### src/rtl/output_port_arbiter_if.sv
// Bundle of the arbiter's FIFO-side and link-side signals.
// master: the arbiter. slave: the FIFOs and the downstream link.
interface output_port_arbiter_if #(
  parameter int N_INPUTS   = 4,
  parameter int DATA_WIDTH = 64
);
  localparam int GW = (N_INPUTS > 1) ? $clog2(N_INPUTS) : 1;

  logic [N_INPUTS-1:0]                 in_empty;
  logic [N_INPUTS-1:0][DATA_WIDTH-1:0] in_data;
  logic [N_INPUTS-1:0]                 in_tail;
  logic [N_INPUTS-1:0]                 in_pop;
  logic                                out_valid;
  logic                                out_ready;
  logic [DATA_WIDTH-1:0]               out_data;
  logic                                out_tail;
  logic [GW-1:0]                       grant_id;

  modport master (
    input  in_empty, in_data, in_tail, out_ready,
    output in_pop, out_valid, out_data, out_tail, grant_id
  );

  modport slave (
    output in_empty, in_data, in_tail, out_ready,
    input  in_pop, out_valid, out_data, out_tail, grant_id
  );
endinterface

### src/rtl/output_port_arbiter.sv
// Packet-locked round-robin arbiter for N_INPUTS FIFOs sharing one output link.
// An input keeps the link from its grant until its tail flit transfers.
// Optional feature macro: ARB_PKT_COUNT_EN adds a saturating 16-bit
// completed-packet counter on port pkt_count.
module output_port_arbiter #(
  parameter int N_INPUTS   = 4,
  parameter int DATA_WIDTH = 64
) (
  input  logic                   clk,
  input  logic                   reset,
  output_port_arbiter_if.master  bus
`ifdef ARB_PKT_COUNT_EN
  ,
  output logic [15:0]            pkt_count
`endif
);

  localparam int GW = (N_INPUTS > 1) ? $clog2(N_INPUTS) : 1;
  localparam int SW = GW + 1;

  typedef enum logic [0:0] {
    IDLE   = 1'b0,
    LOCKED = 1'b1
  } state_t;

  state_t                state_r;
  logic [GW-1:0]         grant_id_r;
  logic [GW-1:0]         rr_ptr_r;
  logic [GW-1:0]         winner_s;
  logic                  found_s;
  logic [GW-1:0]         rr_next_s;
  logic                  head_valid_s;
  logic [DATA_WIDTH-1:0] head_data_s;
  logic                  head_tail_s;
  logic                  xfer_s;
  logic                  tail_xfer_s;

  // Round-robin search: first non-empty input at or above rr_ptr, wrapping.
  always_comb begin
    logic [SW-1:0] sum_v;
    logic [GW-1:0] idx_v;
    winner_s = rr_ptr_r;
    found_s  = 1'b0;
    sum_v    = '0;
    idx_v    = '0;
    for (int k = 0; k < N_INPUTS; k++) begin
      sum_v = {1'b0, rr_ptr_r} + SW'(k);
      if (sum_v >= SW'(N_INPUTS)) begin
        sum_v = sum_v - SW'(N_INPUTS);
      end else begin
        sum_v = sum_v;
      end
      idx_v = sum_v[GW-1:0];
      if (!found_s && !bus.in_empty[idx_v]) begin
        found_s  = 1'b1;
        winner_s = idx_v;
      end else begin
        found_s  = found_s;
      end
    end
  end

  // Head flit of the granted FIFO and the resulting transfer conditions.
  always_comb begin
    head_valid_s = ~bus.in_empty[grant_id_r];
    head_data_s  = bus.in_data[grant_id_r];
    head_tail_s  = bus.in_tail[grant_id_r];
    xfer_s       = (state_r == LOCKED) && head_valid_s && bus.out_ready;
    tail_xfer_s  = xfer_s && head_tail_s;
    if (grant_id_r == GW'(N_INPUTS - 1)) begin
      rr_next_s = '0;
    end else begin
      rr_next_s = grant_id_r + GW'(1);
    end
  end

  // Link-side outputs pass the owner's head straight through; quiet when idle.
  always_comb begin
    bus.in_pop    = '0;
    bus.out_valid = 1'b0;
    bus.out_data  = '0;
    bus.out_tail  = 1'b0;
    bus.grant_id  = grant_id_r;
    if (state_r == LOCKED) begin
      bus.out_valid = head_valid_s;
      bus.out_data  = head_data_s;
      bus.out_tail  = head_tail_s;
    end else begin
      bus.out_valid = 1'b0;
    end
    if (xfer_s) begin
      bus.in_pop[grant_id_r] = 1'b1;
    end else begin
      bus.in_pop = '0;
    end
  end

  // Ownership FSM: arbitrate in IDLE, hold the lock until the tail transfers.
  always_ff @(posedge clk) begin
    if (reset) begin
      state_r    <= IDLE;
      grant_id_r <= '0;
      rr_ptr_r   <= '0;
    end else begin
      case (state_r)
        IDLE: begin
          if (found_s) begin
            grant_id_r <= winner_s;
            state_r    <= LOCKED;
          end else begin
            state_r    <= IDLE;
          end
        end
        LOCKED: begin
          if (tail_xfer_s) begin
            state_r  <= IDLE;
            rr_ptr_r <= rr_next_s;
          end else begin
            state_r  <= LOCKED;
          end
        end
        default: begin
          state_r <= IDLE;
        end
      endcase
    end
  end

`ifdef ARB_PKT_COUNT_EN
  logic [15:0] pkt_count_r;

  // Count completed packets, sticking at the maximum.
  always_ff @(posedge clk) begin
    if (reset) begin
      pkt_count_r <= 16'h0000;
    end else if (tail_xfer_s && (pkt_count_r != 16'hFFFF)) begin
      pkt_count_r <= pkt_count_r + 16'h0001;
    end else begin
      pkt_count_r <= pkt_count_r;
    end
  end

  assign pkt_count = pkt_count_r;
`endif

endmodule

### src/flat_wrapper.sv
// flat-port wrapper written by rule: the top's interface ports become plain ports
module output_port_arbiter_flat 
#(
  parameter int N_INPUTS   = 4,
  parameter int DATA_WIDTH = 64
)
  (clk, reset, bus_in_empty, bus_in_data, bus_in_tail, bus_out_ready, bus_in_pop, bus_out_valid, bus_out_data, bus_out_tail, bus_grant_id);
  output_port_arbiter_if #(.N_INPUTS(N_INPUTS), .DATA_WIDTH(DATA_WIDTH)) bus_i ();
  input  logic clk;
  input  logic reset;
  input wire logic [$bits(bus_i.in_empty)-1:0] bus_in_empty;
  input wire logic [$bits(bus_i.in_data)-1:0] bus_in_data;
  input wire logic [$bits(bus_i.in_tail)-1:0] bus_in_tail;
  input wire logic [$bits(bus_i.out_ready)-1:0] bus_out_ready;
  output wire logic [$bits(bus_i.in_pop)-1:0] bus_in_pop;
  output wire logic [$bits(bus_i.out_valid)-1:0] bus_out_valid;
  output wire logic [$bits(bus_i.out_data)-1:0] bus_out_data;
  output wire logic [$bits(bus_i.out_tail)-1:0] bus_out_tail;
  output wire logic [$bits(bus_i.grant_id)-1:0] bus_grant_id;
  assign bus_i.in_empty = bus_in_empty;
  assign bus_i.in_data = bus_in_data;
  assign bus_i.in_tail = bus_in_tail;
  assign bus_i.out_ready = bus_out_ready;
  assign bus_in_pop = bus_i.in_pop;
  assign bus_out_valid = bus_i.out_valid;
  assign bus_out_data = bus_i.out_data;
  assign bus_out_tail = bus_i.out_tail;
  assign bus_grant_id = bus_i.grant_id;
  output_port_arbiter #(.N_INPUTS(N_INPUTS), .DATA_WIDTH(DATA_WIDTH)) u_core (.clk(clk), .reset(reset), .bus(bus_i));
endmodule
### config.mk
export PLATFORM = asap7
export DESIGN_NAME = output_port_arbiter_flat
export DESIGN_NICKNAME = d
export VERILOG_FILES = /design/src/rtl/output_port_arbiter_if.sv /design/src/rtl/output_port_arbiter.sv /design/src/flat_wrapper.sv
export SDC_FILE = /design/constraint.sdc
export NUM_CORES = 1
export LEC_CHECK = 0
export BUFFER_PORTS_ARGS = -buffer_cell BUFx2_ASAP7_75t_R
export CORE_UTILIZATION = 44
export CORNER = TC
export CTS_CLUSTER_DIAMETER = 30
export DETAILED_ROUTE_END_ITERATION = 10
export PLACE_DENSITY = 0.89
export SLEW_MARGIN = 40
export SYNTH_ARGS = -nofsm -noshare
export SYNTH_HDL_FRONTEND = slang
export SYNTH_SLANG_ARGS = --single-unit
### constraint.sdc
# times in ps, capacitances in fF
create_clock -name clk -period 390 [get_ports clk]
set_input_delay 39 -clock clk [delete_from_list [all_inputs] [get_ports clk]]
set_output_delay 39 -clock clk [all_outputs]
set_load 2 [all_outputs]
==> impl_metrics.json, run 1 <==
{
  "worst_pin_slew_ps": 120.0,
  "final_cells": 874,
  "nets": 1068,
  "route.detailed.drc": 0,
  "seqPwrFrac": 0.060,
  "die_y_um": 12.30,
  "grt_pass1_wl_um": 2706,
  "pin_count": 339,
  "cts.sinks": 5,
  "grt-ovfl-total": 0,
  "syn_nets": 768,
  "rr_worst_depth": 6,
  "final_layout_size_suffix_gt1_frac": 0.7825,
  "power_switching_w": 0.0001376,
  "worstReg2RegEnd": "u_core.state_r",
  "reg2reg_slack_ps": 111,
  "rows": 37,
  "drtAntennaViolNets": 0,
  "ys_ff_latch": 5,
  "vias": 5858,
  "wl_m3_um": 750,
  "place_congestion": 0.5753,
  "antennaDiodeCount": 0,
  "post-route-period-util": 0.9293,
  "avgSynthCellArea_um2": 0.09316,
  "clock_path_buffers": 2,
  "clock_skew_ps": 1.937,
  "synth_area_leader_cell": "AND2x2",
  "worst_ep_arrival_time_ps": 323,
  "drt_iter0_drc": 152,
  "worst_hold_slack_ps": 26.77,
  "route.layer.m2.wl_um": 518,
  "synthArstFlopShare": 0,
  "synth.most_common_cell": "AND2x2",
  "die_x_um": 12.30,
  "power_density_mw_per_mm2": 4977,
  "cts_tree": "built",
  "required_ps": 351,
  "cts_setup_buffers": 0,
  "die_area_um2": 151.3,
  "grt_setup_unrepaired": "no",
  "worst_ir_drop_vdd_mv": 2.042,
  "dpl-instance-area_um2": 70.41,
  "area_delta_synth_final_pct": 51.48,
  "grt_usage": 0.1356,
  "wl_per_cell_um": 2.049,
  "grt_max_degree": 73,
  "place_inst": 870,
  "dp_hpwl_um": 1497,
  "synth.distinct_cells": 25,
  "p_int_w": 0.0002141,
  "hp-class": "input port to flip-flop",
  "pwr-share-clk": 0.047,
  "core_um2": 102.5,
  "hold_end": "u_core.rr_ptr_r[1]",
  "htree_levels": 1,
  "drtPass1Iterations": 3,
  "syn-instance-count": 501,
  "endpoint_kind": "primary output",
  "outcome": "completed",
  "avgViaCountPerCell": 6.703,
  "hold_depth": 2,
  "finalMaxSlewViolations": 0,
  "portBuffers": 338,
  "final_hold_viol_count": 0,
  "setup_viol": 0,
  "power_frac_comb": 0.894,
  "maxCapViolCount": 0,
  "hold_buffers": 0,
  "total_power_w": 0.0003518,
  "leakagePower_nw": 66.91,
  "synth_ff_type": "DFFHQNx1",
  "syn_area_um2": 46.67,
  "critical_path_peak_fanout": 72,
  "swShare": 0.3912,
  "setup_tns_ps": 0,
  "cts_resized": 0,
  "worstSetupPathType": "flip-flop to primary output",
  "hp-start": "reset",
  "fmax_mhz": 2759,
  "wirelength_um": 1791,
  "cts_root_buffer": "BUFx2",
  "slew_headroom": 0.6250,
  "grt_pass1_vias": 5643,
  "synth_common_cells": "134 x AND2x2, 130 x AO21x1, 68 x OA211x2",
  "timing.rr.start": "u_core.bus.grant_id[1]",
  "clk_pin_slew_worst_paths_ps": 13,
  "start_util": 0.4553,
  "ys_seq_area_frac": 0.03124,
  "start_kind": "flip-flop",
  "cts_made_buffers": 3,
  "yosysWarnings": 1,
  "min_period_ps": 362.4,
  "synth_top_cells_by_area": "AND2x2 25%, AO21x1 24%, OA211x2 17%, OR2x2 12%, BUFx2 5.8%",
  "finish.instance_area_um2": 70.70,
  "synth_top_cell_area_share": 0.2512,
  "insertion_delay_ps": 35,
  "wl_m4_um": 340
}
registers in the layout (all words and copies together) (netlist names):
name	count
u_core.bus.grant_id	2
u_core.state_r	1
u_core.rr_ptr_r	2
per-layer routing:
layer / GRT usage / vias to the layer above / part of all wire
M1: - / 2339 / -
M2: 0.2661 / 2766 / 0.29
M3: 0.2570 / 573 / 0.42
M4: 0.07658 / 178 / 0.19
M5: 0.06762 / 2 / 0.10
M6: 0 / 0 / 0
M7: 0 / - / 0
worst max path at each step:
stage | start | to | slack, ps | depth (start not counted)
after global placement | u_core.bus.grant_id[1] | bus_out_data[30] | 86 | 6
final | u_core.bus.grant_id[1] | bus_out_data[30] | 28 | 6
after CTS | u_core.bus.grant_id[1] | bus_out_data[11] | 45 | 6
after global routing | u_core.bus.grant_id[1] | bus_out_data[44] | 26 | 6
after detailed placement | u_core.bus.grant_id[1] | bus_out_data[30] | 84 | 6
after floorplan | u_core.bus.grant_id[1] | bus_out_data[56] | 133 | 6
area by class of cell:
cell class,count,area (um^2)
Clock buffer,4,0.2916
Inverter,12,0.5686
Multi-Input combinational cell,432,40.46
Fill cell,556,31.80
Tap cell,74,2.158
Sequential cell,5,1.502
Timing Repair Buffer,347,25.72
cells by family after synthesis:
logic type	share of synthesized area
simple gates	0.4149
buf+inv	0.1018
compound gates	0.4486
xor+xnor	0.003436
flops	0.03124
worst max-delay path: stages (launching register included):
cell	delay, ps
DFFHQNx3	77
BUFx6f	36
AND2x2	44
AO21x1	22
OR2x2	22
OA211x2	37
BUFx2	24
power groups by stage:
stage	logic, W	clock network, W	registers [W]
floorplan	0.000224	0	0.0000205
global placement	0.000311	0	0.0000214
detailed placement	0.000314	0	0.0000214
CTS	0.000315	0.0000164	0.0000211
global route	0.000327	0.0000167	0.0000212
finish	0.000314	0.0000164	0.0000211
stage by stage:
step                      worst slack, ps  utilization
after floorplan                     132.9            -
after global placement              86.49       0.6869
after detailed placement            83.87       0.6869
after CTS                           45.05       0.6898
after global routing                25.99       0.6898
final                               27.56       0.6898
placed cells by master (no fill, tap or decap), drive strengths merged:
cell type	n
AND2	134
AND3	3
AND4	2
AO21	130
AO22	3
AO222	1
AO32	1
AOI211	2
AOI22	1
BUF	351
DFFHQN	5
INV	12
NAND2	7
NOR2	4
OA21	2
OA211	68
OAI21	2
OR2	64
OR3	7
XNOR2	1
Power figures use the tool's default switching activity.
==> run 2, diff against run 1 <==
--- a/config.mk
+++ b/config.mk
@@ -6,11 +6,13 @@
 export NUM_CORES = 1
 export LEC_CHECK = 0
 export BUFFER_PORTS_ARGS = -buffer_cell BUFx2_ASAP7_75t_R
-export CORE_UTILIZATION = 44
+export CELL_PAD_IN_SITES_DETAIL_PLACEMENT = 0
+export CELL_PAD_IN_SITES_GLOBAL_PLACEMENT = 1
+export CORE_UTILIZATION = 28
 export CORNER = TC
 export CTS_CLUSTER_DIAMETER = 30
 export DETAILED_ROUTE_END_ITERATION = 10
-export PLACE_DENSITY = 0.89
+export PLACE_DENSITY = 0.88
 export SLEW_MARGIN = 40
 export SYNTH_ARGS = -nofsm -noshare
 export SYNTH_HDL_FRONTEND = slang
==> impl_metrics.json, run 2 (synthesis results as in run 1) <==
{
  "outcome": "completed",
  "cpPeakStageDelay_ps": 79,
  "drtAntennaViolNets": 0,
  "start_util": 0.2862,
  "route.detailed.drc": 0,
  "grt-ovfl-total": 0,
  "slowest_stage": "DFFHQNx3",
  "die_y_um": 14.91,
  "reg2reg_slack_ps": 117,
  "drt_iter0_drc": 177,
  "maxCapViolCount": 0,
  "setup_viol": 0,
  "final_cells": 894,
  "avgViaCountPerCell": 6.428,
  "min_period_ps": 371.7,
  "worst-path-buf-inv": 2,
  "worst_hold_slack_ps": 16.86,
  "vias": 5747,
  "leakagePower_nw": 67.24,
  "worst_ep_arrival_time_ps": 333,
  "grt_pass1_vias": 5373,
  "cts_resized": 0,
  "cts_tree": "built",
  "cts_root_buffer": "BUFx4",
  "nets": 1068,
  "slew_headroom": 0.5623,
  "rr_worst_depth": 6,
  "cts_made_buffers": 3,
  "hold_depth": 2,
  "mostFrequentLayoutCells": "339 x BUFx2, 134 x AND2x2, 130 x AO21x1, 68 x OA211x2, 64 x OR2x2",
  "setup_tns_ps": 0,
  "clock_path_buffers": 2,
  "crit_family": "flip-flops",
  "worst_ir_drop_vdd_mv": 1.371,
  "worstSetupPathType": "flip-flop to primary output",
  "hp-class": "input port to flip-flop",
  "place_inst": 890,
  "die_x_um": 14.91,
  "final_util": 0.4380,
  "dp_hpwl_um": 1442,
  "critical_path_peak_fanout": 59,
  "grt_setup_unrepaired": "no",
  "hold_end": "u_core.rr_ptr_r[0]",
  "fmax_mhz": 2690,
  "antennaDiodeCount": 0,
  "fillCellCount": 940,
  "place_congestion": 0.5648,
  "hp-start": "reset",
  "endpoint_kind": "primary output",
  "htree_levels": 1,
  "rows": 47,
  "portBuffers": 338,
  "power_density_mw_per_mm2": 5024,
  "final_layout_size_suffix_gt1_frac": 0.7825,
  "cts_setup_buffers": 0,
  "clk_pin_slew_worst_paths_ps": 12,
  "final_hold_viol_count": 0,
  "post-route-period-util": 0.9532,
  "die_area_um2": 222.3,
  "drtPass1Iterations": 3,
  "mostFrequentLayoutCell": "BUFx2",
  "area_delta_synth_final_pct": 53.04,
  "grt_pass1_wl_um": 2701,
  "wirelength_um": 1795,
  "worst_pin_slew_ps": 140.1,
  "timing.rr.start": "u_core.bus.grant_id[1]",
  "finalMaxSlewViolations": 0,
  "start_kind": "flip-flop",
  "wl_per_cell_um": 2.008,
  "pin_count": 339,
  "grt_usage": 0.09260,
  "worstReg2RegEnd": "u_core.state_r",
  "cp_cell_sequence": "BUFx6f -> AND2x2 -> AO21x1 -> OR2x2 -> OA211x2 -> BUFx2",
  "required_ps": 351,
  "hold_buffers": 0,
  "grt_max_degree": 70,
  "insertion_delay_ps": 45,
  "core_um2": 163.1,
  "total_power_w": 0.0003588,
  "cts.sinks": 5,
  "clock_skew_ps": 0.9639
}
==> run 2: cell count changes in the layout (fill, tap and decap cells not counted) <==
cell and delta:
BUFx4 +3, BUFx3 -1, BUFx2 -3, BUFx6f +1
==> run 2: where the power goes <==
| group | leakage [nW] | total [W] | switching (W) | internal (W) |
|---|---|---|---|---|
| combinational | 65.5 | 0.000315 | 0.000129 | 0.000186 |
| clock | 0.426 | 0.0000229 | 0.00000674 | 0.0000162 |
| sequential | 1.28 | 0.0000212 | 0.00000277 | 0.0000184 |
| total | 67.2 | 0.000359 | 0.000138 | 0.000220 |
==> run 2: layer usage <==
metal | wire length [um] | vias to the layer above | track usage
M1 | - | 2339 | -
M2 | 621 | 2733 | 0.1971
M3 | 705 | 484 | 0.1541
M4 | 268 | 189 | 0.04844
M5 | 199 | 2 | 0.06063
M6 | 0 | 0 | 0
M7 | 0 | - | 0
==> run 2: how the worst max path moves through the flow <==
stage                     cells after the start  slack [ps]                    from                to
after floorplan                               6         133  u_core.bus.grant_id[1]  bus_out_data[56]
after global placement                        6          84  u_core.bus.grant_id[1]     bus_in_pop[3]
after detailed placement                      6          84  u_core.bus.grant_id[1]     bus_in_pop[3]
after CTS                                     6          33  u_core.bus.grant_id[1]     bus_in_pop[3]
after global routing                          6          19  u_core.bus.grant_id[1]  bus_out_data[36]
final                                         6          18  u_core.bus.grant_id[1]  bus_out_data[27]
==> run 2: through the flow <==
stage / setup slack [ps] / area (um^2)
2_1_floorplan: 132.9 / 46.67
3_3_place_gp: 83.84 / 71.05
3_5_place_dp: 83.70 / 71.05
4_1_cts: 32.78 / 71.43
5_1_grt: 19.07 / 71.43
6_report: 18.27 / 71.43
==> run 2: final cells by class <==
type	count	area (um^2)	share of cell area
Tap cell	94	2.741	0.03838
Inverter	12	0.5686	0.007961
Clock buffer	4	0.3791	0.005307
Timing Repair Buffer	347	25.78	0.3609
Sequential cell	5	1.502	0.02102
Multi-Input combinational cell	432	40.46	0.5664
==> run 2: worst register-to-register path, stage by stage, from the launching register on <==
cell	delay, ps
DFFHQNx3	79
INVx3	16
BUFx6f	33
OA211x2	55
AND3x1	35
OAI21x1	20
AO22x2	32
